<file path="config.mk">
export PLATFORM = ihp-sg13g2
export DESIGN_NAME = uart_rx_os
export DESIGN_NICKNAME = d
export VERILOG_FILES = /design/src/rtl/uart_pkg.sv /design/src/rtl/uart_rx_sync.sv /design/src/rtl/uart_rx_os.sv
export SDC_FILE = /design/constraint.sdc
export NUM_CORES = 1
export LEC_CHECK = 0
export BUFFER_PORTS_ARGS = -buffer_cell sg13g2_buf_2
export CORE_MARGIN = 20
export CORE_UTILIZATION = 45
export DETAILED_ROUTE_END_ITERATION = 7
export PLACE_DENSITY = 0.7
export RECOVER_POWER = 100
export SETUP_SLACK_MARGIN = 0.4
export SYNTH_ARGS = -nofsm -noshare
export SYNTH_HDL_FRONTEND = slang
export SYNTH_SLANG_ARGS = --single-unit
</file>
<file path="constraint.sdc">
create_clock -name i_clk -period 2.84 [get_ports i_clk]
set_input_delay 0.568 -clock i_clk [delete_from_list [all_inputs] [get_ports i_clk]]
set_output_delay 0.568 -clock i_clk [all_outputs]
set_load 0.01 [all_outputs]
</file>
<file path="src/rtl/uart_pkg.sv">
// Shared types and helpers for the oversampling UART receiver.
package uart_pkg;

    typedef enum logic [2:0] {
        IDLE,
        START,
        DATA,
        PARITY,
        STOP,
        WAIT_HIGH
    } rx_state_t;

    // {enable, odd}
    localparam logic [1:0] PARITY_NONE = 2'b00;
    localparam logic [1:0] PARITY_EVEN = 2'b10;
    localparam logic [1:0] PARITY_ODD  = 2'b11;

    function automatic logic maj3(input logic a, input logic b, input logic c);
        return (a & b) | (a & c) | (b & c);
    endfunction

endpackage

</file>
<file path="src/rtl/uart_rx_sync.sv">
// Line synchroniser plus a two-deep tick-sample history; the vote combines the
// two previous tick samples with the current synced level.
module uart_rx_sync
    import uart_pkg::*;
#(
    parameter int SYNC_STAGES = 2
) (
    input  logic i_clk,
    input  logic i_rst,
    input  logic i_tick,
    input  logic i_rx,
    output logic rx_s,
    output logic vote
);

    logic [SYNC_STAGES-1:0] sync_q;
    logic [1:0]             samp_q;

    always_ff @(posedge i_clk or negedge i_rst) begin
        if (!i_rst) begin
            sync_q <= '1;
            samp_q <= '1;
        end else begin
            sync_q <= {sync_q[SYNC_STAGES-2:0], i_rx};
            if (i_tick)
                samp_q <= {samp_q[0], sync_q[SYNC_STAGES-1]};
        end
    end

    assign rx_s = sync_q[SYNC_STAGES-1];
    assign vote = maj3(samp_q[1], samp_q[0], rx_s);

endmodule

</file>
<file path="src/rtl/uart_rx_os.sv">
// Oversampling UART receiver: configurable frame format, run-time parity,
// majority-voted bit decisions, per-frame error flags and a valid/ready port.
module uart_rx_os
    import uart_pkg::*;
#(
    parameter int N_DATA      = 8,
    parameter int M_STOP      = 1,
    parameter int OVERSAMPLE  = 16,
    parameter int SYNC_STAGES = 2
) (
    input  logic              i_clk,
    input  logic              i_rst,
    input  logic              i_tick,
    input  logic              i_rx,
    input  logic              i_parity_en,
    input  logic              i_parity_odd,
    input  logic              i_ready,
    output logic [N_DATA-1:0] o_data,
    output logic              o_valid,
    output logic              o_parity_err,
    output logic              o_frame_err,
    output logic              o_break,
    output logic              o_overrun,
    output logic              o_busy
);

    localparam int CNT_W = $clog2(OVERSAMPLE);
    localparam int BIT_W = $clog2(N_DATA);
    // Vote lands on the tick after mid-bit, once samples mid-1, mid, mid+1 are in.
    localparam logic [CNT_W-1:0] CNT_VOTE  = CNT_W'(OVERSAMPLE / 2 + 1);
    localparam logic [CNT_W-1:0] CNT_LAST  = CNT_W'(OVERSAMPLE - 1);
    localparam logic [BIT_W-1:0] BIT_LAST  = BIT_W'(N_DATA - 1);
    localparam logic             STOP_LAST = 1'(M_STOP - 1);

    rx_state_t         state;
    logic [CNT_W-1:0]  cnt;
    logic [BIT_W-1:0]  bit_idx;
    logic              stop_idx;
    logic [N_DATA-1:0] shreg;
    logic [1:0]        par_mode;
    logic              pbit;
    logic              first_stop;
    logic              ferr_acc;
    logic              rx_s;
    logic              vote;

    uart_rx_sync #(.SYNC_STAGES(SYNC_STAGES)) u_sync (
        .i_clk  (i_clk),
        .i_rst  (i_rst),
        .i_tick (i_tick),
        .i_rx   (i_rx),
        .rx_s   (rx_s),
        .vote   (vote)
    );

    // Frame completion and its flags, evaluated on the last stop-bit decision.
    logic done, fin_first, fin_ferr, fin_perr, fin_brk;
    assign done      = i_tick && (state == STOP) && (cnt == CNT_LAST) && (stop_idx == STOP_LAST);
    assign fin_first = (stop_idx == 1'b0) ? vote : first_stop;
    assign fin_ferr  = ferr_acc | ~vote;
    assign fin_perr  = par_mode[1] && ((^shreg ^ pbit) != par_mode[0]);
    assign fin_brk   = (shreg == '0) && (!par_mode[1] || !pbit) && !fin_first;

    always_ff @(posedge i_clk or negedge i_rst) begin
        if (!i_rst) begin
            state      <= IDLE;
            cnt        <= '0;
            bit_idx    <= '0;
            stop_idx   <= 1'b0;
            shreg      <= '0;
            par_mode   <= PARITY_NONE;
            pbit       <= 1'b0;
            first_stop <= 1'b1;
            ferr_acc   <= 1'b0;
        end else if (i_tick) begin
            case (state)
                IDLE: begin
                    if (!rx_s) begin
                        state    <= START;
                        cnt      <= '0;
                        par_mode <= i_parity_en ? (i_parity_odd ? PARITY_ODD : PARITY_EVEN)
                                                : PARITY_NONE;
                    end
                end
                START: begin
                    if (cnt == CNT_VOTE) begin
                        cnt     <= '0;
                        bit_idx <= '0;
                        state   <= vote ? IDLE : DATA;
                    end else begin
                        cnt <= cnt + 1'b1;
                    end
                end
                DATA: begin
                    if (cnt == CNT_LAST) begin
                        cnt   <= '0;
                        shreg <= {vote, shreg[N_DATA-1:1]};
                        if (bit_idx == BIT_LAST) begin
                            stop_idx <= 1'b0;
                            ferr_acc <= 1'b0;
                            pbit     <= 1'b0;
                            state    <= par_mode[1] ? PARITY : STOP;
                        end else begin
                            bit_idx <= bit_idx + 1'b1;
                        end
                    end else begin
                        cnt <= cnt + 1'b1;
                    end
                end
                PARITY: begin
                    if (cnt == CNT_LAST) begin
                        cnt   <= '0;
                        pbit  <= vote;
                        state <= STOP;
                    end else begin
                        cnt <= cnt + 1'b1;
                    end
                end
                STOP: begin
                    if (cnt == CNT_LAST) begin
                        cnt      <= '0;
                        ferr_acc <= ferr_acc | ~vote;
                        if (stop_idx == 1'b0)
                            first_stop <= vote;
                        if (stop_idx == STOP_LAST)
                            state <= vote ? IDLE : WAIT_HIGH;
                        else
                            stop_idx <= stop_idx + 1'b1;
                    end else begin
                        cnt <= cnt + 1'b1;
                    end
                end
                WAIT_HIGH: begin
                    if (rx_s)
                        state <= IDLE;
                end
                default: state <= IDLE;
            endcase
        end
    end

    // A completing frame is dropped only when the held word is still unaccepted.
    always_ff @(posedge i_clk or negedge i_rst) begin
        if (!i_rst) begin
            o_data       <= '0;
            o_valid      <= 1'b0;
            o_parity_err <= 1'b0;
            o_frame_err  <= 1'b0;
            o_break      <= 1'b0;
            o_overrun    <= 1'b0;
        end else if (done) begin
            if (!o_valid || i_ready) begin
                o_data       <= shreg;
                o_valid      <= 1'b1;
                o_parity_err <= fin_perr;
                o_frame_err  <= fin_ferr;
                o_break      <= fin_brk;
                o_overrun    <= 1'b0;
            end else begin
                o_overrun <= 1'b1;
            end
        end else if (o_valid && i_ready) begin
            o_valid   <= 1'b0;
            o_overrun <= 1'b0;
        end
    end

    assign o_busy = (state != IDLE);

endmodule

</file>
==> impl_metrics.env, run 1 <==
export IMPL_cts_resized=0
export IMPL_worstPathArrival_ns=1.12
export IMPL_postCtsSetupBuffers=0
export IMPL_fin_worst_skew_ns=0.0106
export IMPL_final_cells=229
export IMPL_fin_ws_ns=1.15
export IMPL_yosys_warnings=1
export IMPL_cts_tree="done"
export IMPL_ios=21
export IMPL_gp_congestion=0.480
export IMPL_root_buffer="buf_4"
export IMPL_grt_pass1_wl_mm=9.43
export IMPL_crit_path_frequent_cell="buf_1"
export IMPL_critPathSlowestCell="dfrbpq_1"
export IMPL_pre_cts_ws_ns=1.13
export IMPL_fp_dieH_um=129
export IMPL_setup_viol=0
export IMPL_num_vias=1491
export IMPL_grt_antenna_before_repair=0
export IMPL_rsz0062_at_grt="no"
export IMPL_hold_viol=0
export IMPL_ir_drop_mv=4.41
export IMPL_cp_max_fo=8
export IMPL_diodes=0
export IMPL_syn_area_per_cell_sq_um=18.7
export IMPL_worst_pin_slew_ns=0.381
export IMPL_clk_latency_ns=0.23
export IMPL_synth_simple_gate_area_frac=0.168
export IMPL_rows=22
export IMPL_ys_types=28
export IMPL_area_growth_pct=8.60
export IMPL_path_clk_slew_ns=0.04
export IMPL_n_tap_cell=0
export IMPL_yosysTopAreaCell="dfrbpq_1"
export IMPL_die_w_um=129
export IMPL_syn_area_sq_um=3590
export IMPL_drt_iter0_markers=64
export IMPL_fmax_mhz=592
export IMPL_path_cells="buf_1 -> buf_1 -> nor3_1 -> inv_1 -> buf_1"
export IMPL_wirelength_mm=5.87
export IMPL_crit_family="buffers and inverters"
export IMPL_synthCells=192
export IMPL_fin_crit_ns=1.69
export IMPL_fin_tns_setup_ns=0
export IMPL_postRouteAntennaNets=0
export IMPL_dp_hpwl_mm=4.41
export IMPL_p_per_area_nw_per_um2=379
export IMPL_syn_nets=199
export IMPL_cap_violations=0
export IMPL_dp_cells=219
export IMPL_drv_fanout=0
export IMPL_core_sq_um=7380
export IMPL_fin_crit_sh=0.595
export IMPL_synth_seq_area_share=0.533
export IMPL_drv_slew=0
export IMPL_drc_errors=0
export IMPL_cpPeakStageDelay_ns=0.20
export IMPL_cts_sinks=39
export IMPL_hold_path_class="flop to flop"
export IMPL_avgViaCountPerCell=6.51
export IMPL_overflow=0
export IMPL_end_kind="primary output"
export IMPL_startpoint_type="flop"
export IMPL_holdBufCountCts=0
export IMPL_grt_pass1_vias=1499
export IMPL_outcome="complete, no violations"
export IMPL_die_area_sq_um=16700
export IMPL_maxSlewHeadroom=0.848
export IMPL_synth_compound_area_frac=0.103
export IMPL_track_usage=0.0528
export IMPL_portBuffers=20
export IMPL_dr_pass1_iters=4
export IMPL_critPathKind="flop to primary output"
export IMPL_synth_xor_area_frac=0.0324
export IMPL_p_leak_nw=232
export IMPL_htreeDepth=3
export IMPL_drive_gt1_frac=0.0699
export IMPL_ys_ff_latch=39
export IMPL_final_nets=237
export IMPL_synthMuxAreaShare=0.121
export IMPL_cts_buffer_depth=2
export IMPL_required_ns=2.27
export IMPL_grt_max_degree=9
export IMPL_synth_comb_area_leader="simple AND/OR/NAND/NOR gates"
export IMPL_wl_per_cell_um=25.6
export IMPL_path_buf_inv=4
export IMPL_cts_buffers=9
export IMPL_start_util=0.486
export IMPL_netlist_top_cells_area="dfrbpq_1 (53%), mux2_1 (12%), o21ai_1 (5.1%)"
export IMPL_synth_top_area_frac=0.533
per-layer routing:
layer   routed length (um)  global-route usage  part of all wire
Metal5                   0                   0                 0
Metal2                3100               0.134              0.53
Metal3                2580              0.0828              0.44
Metal4                 189            0.000570             0.032
path summary, 6_finish.rpt:
| path | start | endpoint | slack, ns | cells after the start |
|---|---|---|---|---|
| worst max-delay path | state[2] | o_busy | 1.15 | 5 |
| worst min-delay path | u_sync.sync_q[0] | u_sync.sync_q[1] | 0.20 | 0 |
| worst max register to register | state[2] | bit_idx[1] | 1.22 | 7 |
| worst min register to register | u_sync.sync_q[0] | u_sync.sync_q[1] | 0.20 | 0 |
| max in group asynchronous | i_rst | o_parity_err | 1.64 | 3 |
| min in group asynchronous | i_rst | cnt[0] | 0.67 | 1 |
worst reg2reg max path: stages, from the launching register on:
cell and delay, ns:
dfrbpq_1 0.20, buf_1 0.16, buf_1 0.15, nor2_1 0.18, nand4_1 0.16, a221oi_1 0.37, and3_1 0.20, mux2_1 0.09
layout by cell type (no fill, tap or decap), drive strengths merged:
cell | Yosys | routed
inv | 14 | 15
nor4 | 1 | 1
a21oi | 11 | 11
nand4 | 4 | 4
nand3 | 10 | 10
and2 | 3 | 3
dfrbpq | 39 | 39
buf | 7 | 43
xnor2 | 8 | 8
and4 | 4 | 4
nor3 | 3 | 3
o21ai | 20 | 20
a21o | 1 | 1
nand2 | 11 | 11
a221oi | 3 | 3
nor2b | 5 | 5
mux2 | 24 | 24
or4 | 2 | 2
a22oi | 3 | 3
nand2b | 5 | 5
nor2 | 9 | 9
and3 | 2 | 2
nand3b | 3 | 3
where the power goes:
group | total, mW | internal, mW | switching (mW)
Clock | 0.238 | 0.117 | 0.121
Combinational | 0.323 | 0.141 | 0.183
Sequential | 0.913 | 0.850 | 0.0631
kinds of logic (layout without fill, tap and decap cells):
logic type      count (synthesis)  after routing
buf+inv                        21             58
flops                          39             39
mux                            24             24
simple gates                   62             62
xor+xnor                        8              8
compound gates                 38             38
registers in the layout, summed over array words and instances, names as in the netlist:
register,count
o_frame_err,1
bit_idx,3
pbit,1
ferr_acc,1
o_break,1
u_sync.samp_q,2
shreg,8
o_overrun,1
state,3
o_valid,1
o_data,8
cnt,4
u_sync.sync_q,2
par_mode,2
o_parity_err,1
area by class of cell:
cell class                      instances  area [sq um]
Multi-Input combinational cell        132          1520
Clock inverter                          1          5.44
Inverter                               14          78.0
Timing Repair Buffer                   34           254
Clock buffer                            9           131
Sequential cell                        39          1910
Fill cell                             427          3490
per-stage QoR:
| step | utilization | hold slack [ns] | power, mW | cell area (sq um) |
|---|---|---|---|---|
| after floorplan | - | 0.184 | 1.16 | 3590 |
| after global placement | 0.514 | 0.185 | 1.24 | 3790 |
| after detailed placement | 0.514 | 0.189 | 1.25 | 3790 |
| after CTS | 0.532 | 0.200 | 1.49 | 3930 |
| after global routing | 0.527 | 0.209 | 1.55 | 3890 |
| final | 0.527 | 0.197 | 1.48 | 3890 |
cells in the mapped netlist, drive strengths merged:
cell    count
nand2      11
nand3      10
nand3b      3
and3        2
and4        4
a22oi       3
a221oi      3
a21o        1
or4         2
nor4        1
xnor2       8
buf         7
o21ai      20
dfrbpq     39
inv        14
nand4       4
nor2b       5
mux2       24
a21oi      11
nor3        3
nor2        9
nand2b      5
and2        3
Power figures use the tool's default switching activity.
==> inputs of run 2 (changes only) <==
Settings changed: PLACE_DENSITY 0.7 to 0.73.
Clock period 2.84 ns to 1.5 ns, I/O delays scaled along.
==> run 2 against run 1 <==
Net effect: power increased by 110%; final cell count increased by 17%; core utilization increased by 4.7 points; design area increased by 8.9%; highest routed layer is now Metal5; largest cell class unchanged.
==> impl_metrics.env, run 2 (synthesis gave the netlist of run 1 again) <==
export IMPL_outcome="complete, no violations"
export IMPL_path_cells="and4_2 -> nand2_1 -> nor2_2 -> buf_1 -> mux2_1"
export IMPL_end_kind="flop"
export IMPL_fp_dieH_um=129
export IMPL_worst_pin_slew_ns=0.225
export IMPL_cp_max_fo=8
export IMPL_gp_congestion=0.475
export IMPL_nFillCells=419
export IMPL_rows=22
export IMPL_root_buffer="buf_4"
export IMPL_hold_path_class="input pin to flop"
export IMPL_start_util=0.486
export IMPL_grt_antenna_before_repair=0
export IMPL_fin_crit_sh=0.833
export IMPL_core_sq_um=7380
export IMPL_required_ns=1.62
export IMPL_num_vias=1595
export IMPL_die_area_sq_um=16700
export IMPL_seq_area_sq_um=1920
export IMPL_hold_viol=0
export IMPL_fin_crit_ns=1.25
export IMPL_final_area_sq_um=4240
export IMPL_drc_errors=0
export IMPL_htreeDepth=3
export IMPL_n_tap_cell=0
export IMPL_p_per_area_nw_per_um2=720
export IMPL_path_buf_inv=1
export IMPL_cap_violations=0
export IMPL_startpoint_type="flop"
export IMPL_postRouteAntennaNets=0
export IMPL_wirelength_mm=5.97
export IMPL_grt_pass1_wl_mm=9.58
export IMPL_crit_family="simple AND/OR/NAND/NOR gates"
export IMPL_drive_gt1_frac=0.120
export IMPL_wl_per_cell_um=22.4
export IMPL_grt_pass1_vias=1613
export IMPL_cts_buffers=9
export IMPL_die_w_um=129
export IMPL_layout_commonest_cell="buf_1"
export IMPL_maxSlewHeadroom=0.910
export IMPL_cts_buffer_depth=2
export IMPL_ir_drop_mv=4.32
export IMPL_reg_top3="o_data: 8 flops, shreg: 8 flops, cnt: 4 flops"
export IMPL_path_clk_slew_ns=0.05
export IMPL_clk_latency_ns=0.23
export IMPL_drv_fanout=0
export IMPL_worstPathArrival_ns=1.37
export IMPL_final_cell_mix="buf_1 (63), dfrbpq_1 (33), mux2_1 (24)"
export IMPL_portBuffers=20
export IMPL_final_nets=269
export IMPL_setup_viol=0
export IMPL_drt_iter0_markers=86
export IMPL_cpPeakStageDelay_ns=0.24
export IMPL_overflow=0
export IMPL_holdBufCountCts=0
export IMPL_cts_sinks=39
export IMPL_grt_max_degree=9
export IMPL_ios=21
export IMPL_multi_input_area_sq_um=1530
export IMPL_placed_area_sq_um=3830
export IMPL_fmax_mhz=800
export IMPL_dr_pass1_iters=4
export IMPL_fin_worst_skew_ns=0.00837
export IMPL_fin_tns_setup_ns=0
export IMPL_rsz0062_at_grt="yes"
export IMPL_critPathKind="flop to flop"
export IMPL_diodes=0
export IMPL_p_leak_nw=214
export IMPL_track_usage=0.0530
export IMPL_critPathSlowestCell="dfrbpq_1"
export IMPL_dp_hpwl_mm=4.11
export IMPL_avgViaCountPerCell=5.97
export IMPL_dp_cells=223
export IMPL_area_growth_pct=18.3
export IMPL_final_cells=267
export IMPL_drv_slew=0
export IMPL_cts_tree="done"
## run 2: changes by cell type in the layout (fill, tap and decap cells not counted), sizes merged
cell / change
buf: +38
## run 2: path summary, 6_finish.rpt
check | startpoint | to | slack [ns] | cells past startpoint
setup / recovery | cnt[1] | shreg[0] | 0.25 | 5
hold / removal | i_rx | u_sync.sync_q[0] | 0.17 | 2
setup reg to reg | cnt[1] | shreg[0] | 0.25 | 5
hold reg to reg | u_sync.sync_q[0] | u_sync.sync_q[1] | 0.20 | 0
max in group asynchronous | i_rst | o_data[4] | 0.55 | 3
min in group asynchronous | i_rst | cnt[3] | 0.40 | 1
## run 2: through the flow
step / setup slack (ns) / utilization / hold slack [ns] / power [mW]
final: 0.251 / 0.574 / 0.173 / 3.05
after global routing: 0.180 / 0.574 / 0.142 / 3.22
after CTS: 0.395 / 0.567 / 0.161 / 3.01
after detailed placement: 0.222 / 0.519 / 0.189 / 2.36
after global placement: 0.242 / 0.519 / 0.185 / 2.35
after floorplan: 0.391 / - / 0.184 / 2.20
## run 2: per-layer routing
metal   vias up  wire length [um]  track usage
Metal3       29              2620       0.0878
Metal1      859                 -            -
Metal4        2               216      0.00171
Metal5        -                 6            0
Metal2      705              3130        0.127
## run 2: final cells by class
type                            count  area share
Clock buffer                       15      0.0411
Clock inverter                      1     0.00128
Timing Repair Buffer               66       0.125
Multi-Input combinational cell    132       0.361
Sequential cell                    39       0.453
Inverter                           14      0.0184
## run 2: power by group
part           internal, mW  switching [mW]
combinational         0.413           0.410
clock                 0.267           0.245
sequential             1.62          0.0981
## run 2: what timing repair did
item                                    CTS  global route
gates resized for setup                  21             7
endpoints found under the setup margin   26            24
pin swaps                                 7             9
setup buffers                            12            16
==> inputs of run 3 (changes only) <==
Settings changed: ABC_AREA from default to 1, PLACE_DENSITY 0.73 to 0.7.
Clock period 1.5 ns to 1.2 ns, I/O delays scaled along.
==> run 3 against run 2 <==
Net effect: worst hold slack got worse by 0.053 ns; synthesized cell count increased by 21%; register-to-register slack lost 0.15 ns; non-clock buffer count up 19; clock power rose by 25%; sequential power grew 25%; flip-flop and latch count stayed put; power up 30%; die area fell by 0.46%; fmax grew 13%; final cell count grew 24%; largest power group unchanged.
==> impl_metrics.env, run 3 <==
export IMPL_final_cell_mix="buf_1 (69), nand2_1 (44), inv_1 (31)"
export IMPL_start_util=0.482
export IMPL_area_growth_pct=28.6
export IMPL_dr_pass1_iters=4
export IMPL_cts_sinks=39
export IMPL_hold_viol=0
export IMPL_cts_buffers=9
export IMPL_dp_cells=264
export IMPL_wl_metal2_mm=3.93
export IMPL_r2r_start="bit_idx[0]"
export IMPL_cp_max_fo=4
export IMPL_yosysMostFrequentCell="nand2_1"
export IMPL_wl_metal3_mm=2.55
export IMPL_path_clk_slew_ns=0.04
export IMPL_worstReg2RegEnd="pbit"
export IMPL_hold_path_class="input pin to flop"
export IMPL_htreeDepth=3
export IMPL_syn_area_sq_um=3560
export IMPL_gp_congestion=0.477
export IMPL_grt_pass1_vias=1778
export IMPL_fin_worst_skew_ns=0.00816
export IMPL_fmax_mhz=907
export IMPL_syn_area_per_cell_sq_um=15.3
export IMPL_min_to="u_sync.sync_q[0]"
export IMPL_core_sq_um=7380
export IMPL_avgViaCountPerCell=5.61
export IMPL_cts_tree="done"
export IMPL_layout_commonest_cell="buf_1"
export IMPL_diodes=0
export IMPL_final_cells=331
export IMPL_dp_hpwl_mm=4.42
export IMPL_die_w_um=129
export IMPL_synth_top_area_frac=0.536
export IMPL_portBuffers=20
export IMPL_cts_buffer_depth=2
export IMPL_synth_seq_area_share=0.536
export IMPL_startpoint_type="flop"
export IMPL_syn_nets=240
export IMPL_cap_violations=0
export IMPL_drc_errors=0
export IMPL_hp_start="i_rx"
export IMPL_wl_per_cell_um=20.4
export IMPL_drv_fanout=0
export IMPL_fin_crit_sh=0.919
export IMPL_ys_types=23
export IMPL_die_area_sq_um=16600
export IMPL_fin_crit_ns=1.10
export IMPL_r2r_cells=8
export IMPL_critPathKind="flop to flop"
export IMPL_postRouteAntennaNets=0
export IMPL_rsz0062_at_grt="yes"
export IMPL_outcome="complete, no violations"
export IMPL_p_per_area_nw_per_um2=867
export IMPL_track_usage=0.0590
export IMPL_ir_drop_mv=10.8
export IMPL_drive_gt1_frac=0.236
export IMPL_synthCells=233
export IMPL_whs_ns=0.119
export IMPL_setup_viol=0
export IMPL_rows=22
export IMPL_clk_latency_ns=0.23
export IMPL_holdBufCountCts=0
export IMPL_end_kind="flop"
export IMPL_num_vias=1858
export IMPL_worstPathArrival_ns=1.21
export IMPL_worst_pin_slew_ns=0.297
export IMPL_grt_pass1_wl_mm=10.6
export IMPL_yosys_warnings=1
export IMPL_final_nets=333
export IMPL_wirelength_mm=6.74
export IMPL_netlist_top_cells_area="dfrbpq_1 (54%), nand2_1 (9.8%), o21ai_1 (6.6%)"
export IMPL_root_buffer="buf_4"
export IMPL_ios=21
export IMPL_fp_dieH_um=129
export IMPL_grt_antenna_before_repair=0
export IMPL_p_leak_nw=200
export IMPL_maxSlewHeadroom=0.881
export IMPL_reg_top3="o_data: 8 flops, shreg: 8 flops, cnt: 4 flops"
export IMPL_ys_ff_latch=39
export IMPL_drt_iter0_markers=80
export IMPL_synth_common_cells="nand2_1 (48), dfrbpq_1 (39), inv_1 (33)"
export IMPL_overflow=0
export IMPL_synth_main_ff_cell="dfrbpq_1"
export IMPL_r2r_slack_ns=0.1
export IMPL_holdPathStages=2
export IMPL_n_tap_cell=0
export IMPL_grt_max_degree=9
export IMPL_required_ns=1.31
export IMPL_wl_metal4_um=264
export IMPL_drv_slew=0
export IMPL_p_total_mw=3.97
export IMPL_yosysTopAreaCell="dfrbpq_1"
-- run 3: cell count changes after synthesis, sizes merged, moves of 4 or more --
cell   before  now
a21oi      11   19
and4        4    0
buf         7    3
inv        14   34
mux2       24    0
nand2      11   51
nand3      10   14
nor2        9   21
o21ai      20   26
xnor2       8    2
-- run 3: kinds of logic (layout without fill, tap and decap cells) --
family          Yosys count  in the layout  synth area share
compound gates           49             49             0.141
xor+xnor                  4              4            0.0163
buf+inv                  37            135            0.0693
flops                    39             39             0.536
simple gates            104            104             0.237
-- run 3: cell type report --
class	count	area (sq um)
inverter	34	200
timing repair buffer	85	789
clock inverter	1	5.44
clock buffer	15	174
sequential	39	1930
multi-input combinational	157	1480
fill	402	2810
-- run 3: metrics by stage --
| stage | utilization | instance area, sq um | setup TNS (ns) | setup WS, ns |
|---|---|---|---|---|
| after global routing | 0.620 | 4580 | -0.0117 | -0.0117 |
| after floorplan | - | 3590 | 0 | 0.143 |
| final | 0.620 | 4580 | 0 | 0.0975 |
| after CTS | 0.605 | 4470 | 0 | 0.193 |
| after detailed placement | 0.518 | 3820 | 0 | 0.0297 |
| after global placement | 0.518 | 3820 | 0 | 0.0503 |
-- run 3: power breakdown --
group          internal, mW  switching [mW]  total [mW]
clock                 0.333           0.307       0.640
combinational         0.522           0.662        1.18
sequential             2.04           0.107        2.15
-- run 3: how the worst max path moves through the flow --
stage | from | slack (ns) | end | depth (start not counted)
floorplan | cnt[0] | 0.14 | o_data[0] | 7
global placement | state[2] | 0.05 | bit_idx[1] | 9
detailed placement | state[2] | 0.03 | bit_idx[1] | 9
CTS | cnt[0] | 0.19 | o_parity_err | 8
global route | state[2] | -0.01 | state[0] | 9
finish | bit_idx[0] | 0.1 | pbit | 8
-- run 3: routing by layer --
layer,share of wire,GRT usage,vias up
Metal1,-,-,984
Metal2,0.58,0.160,824
Metal3,0.38,0.0844,50
Metal4,0.039,0.000860,0
Metal5,0,0,-
-- run 3: critical path, stage by stage (launching register included) --
cell      delay, ns
dfrbpq_2       0.20
nand2_2        0.06
o21ai_1        0.21
buf_1          0.13
buf_1          0.07
buf_1          0.06
buf_1          0.06
nand3_1        0.09
o21ai_1        0.09
-- run 3: what timing repair did --
action                     CTS  global route
setup buffers               42             9
setup endpoints to repair   37            40
gates resized for setup     33            28
pin swaps                   18            12
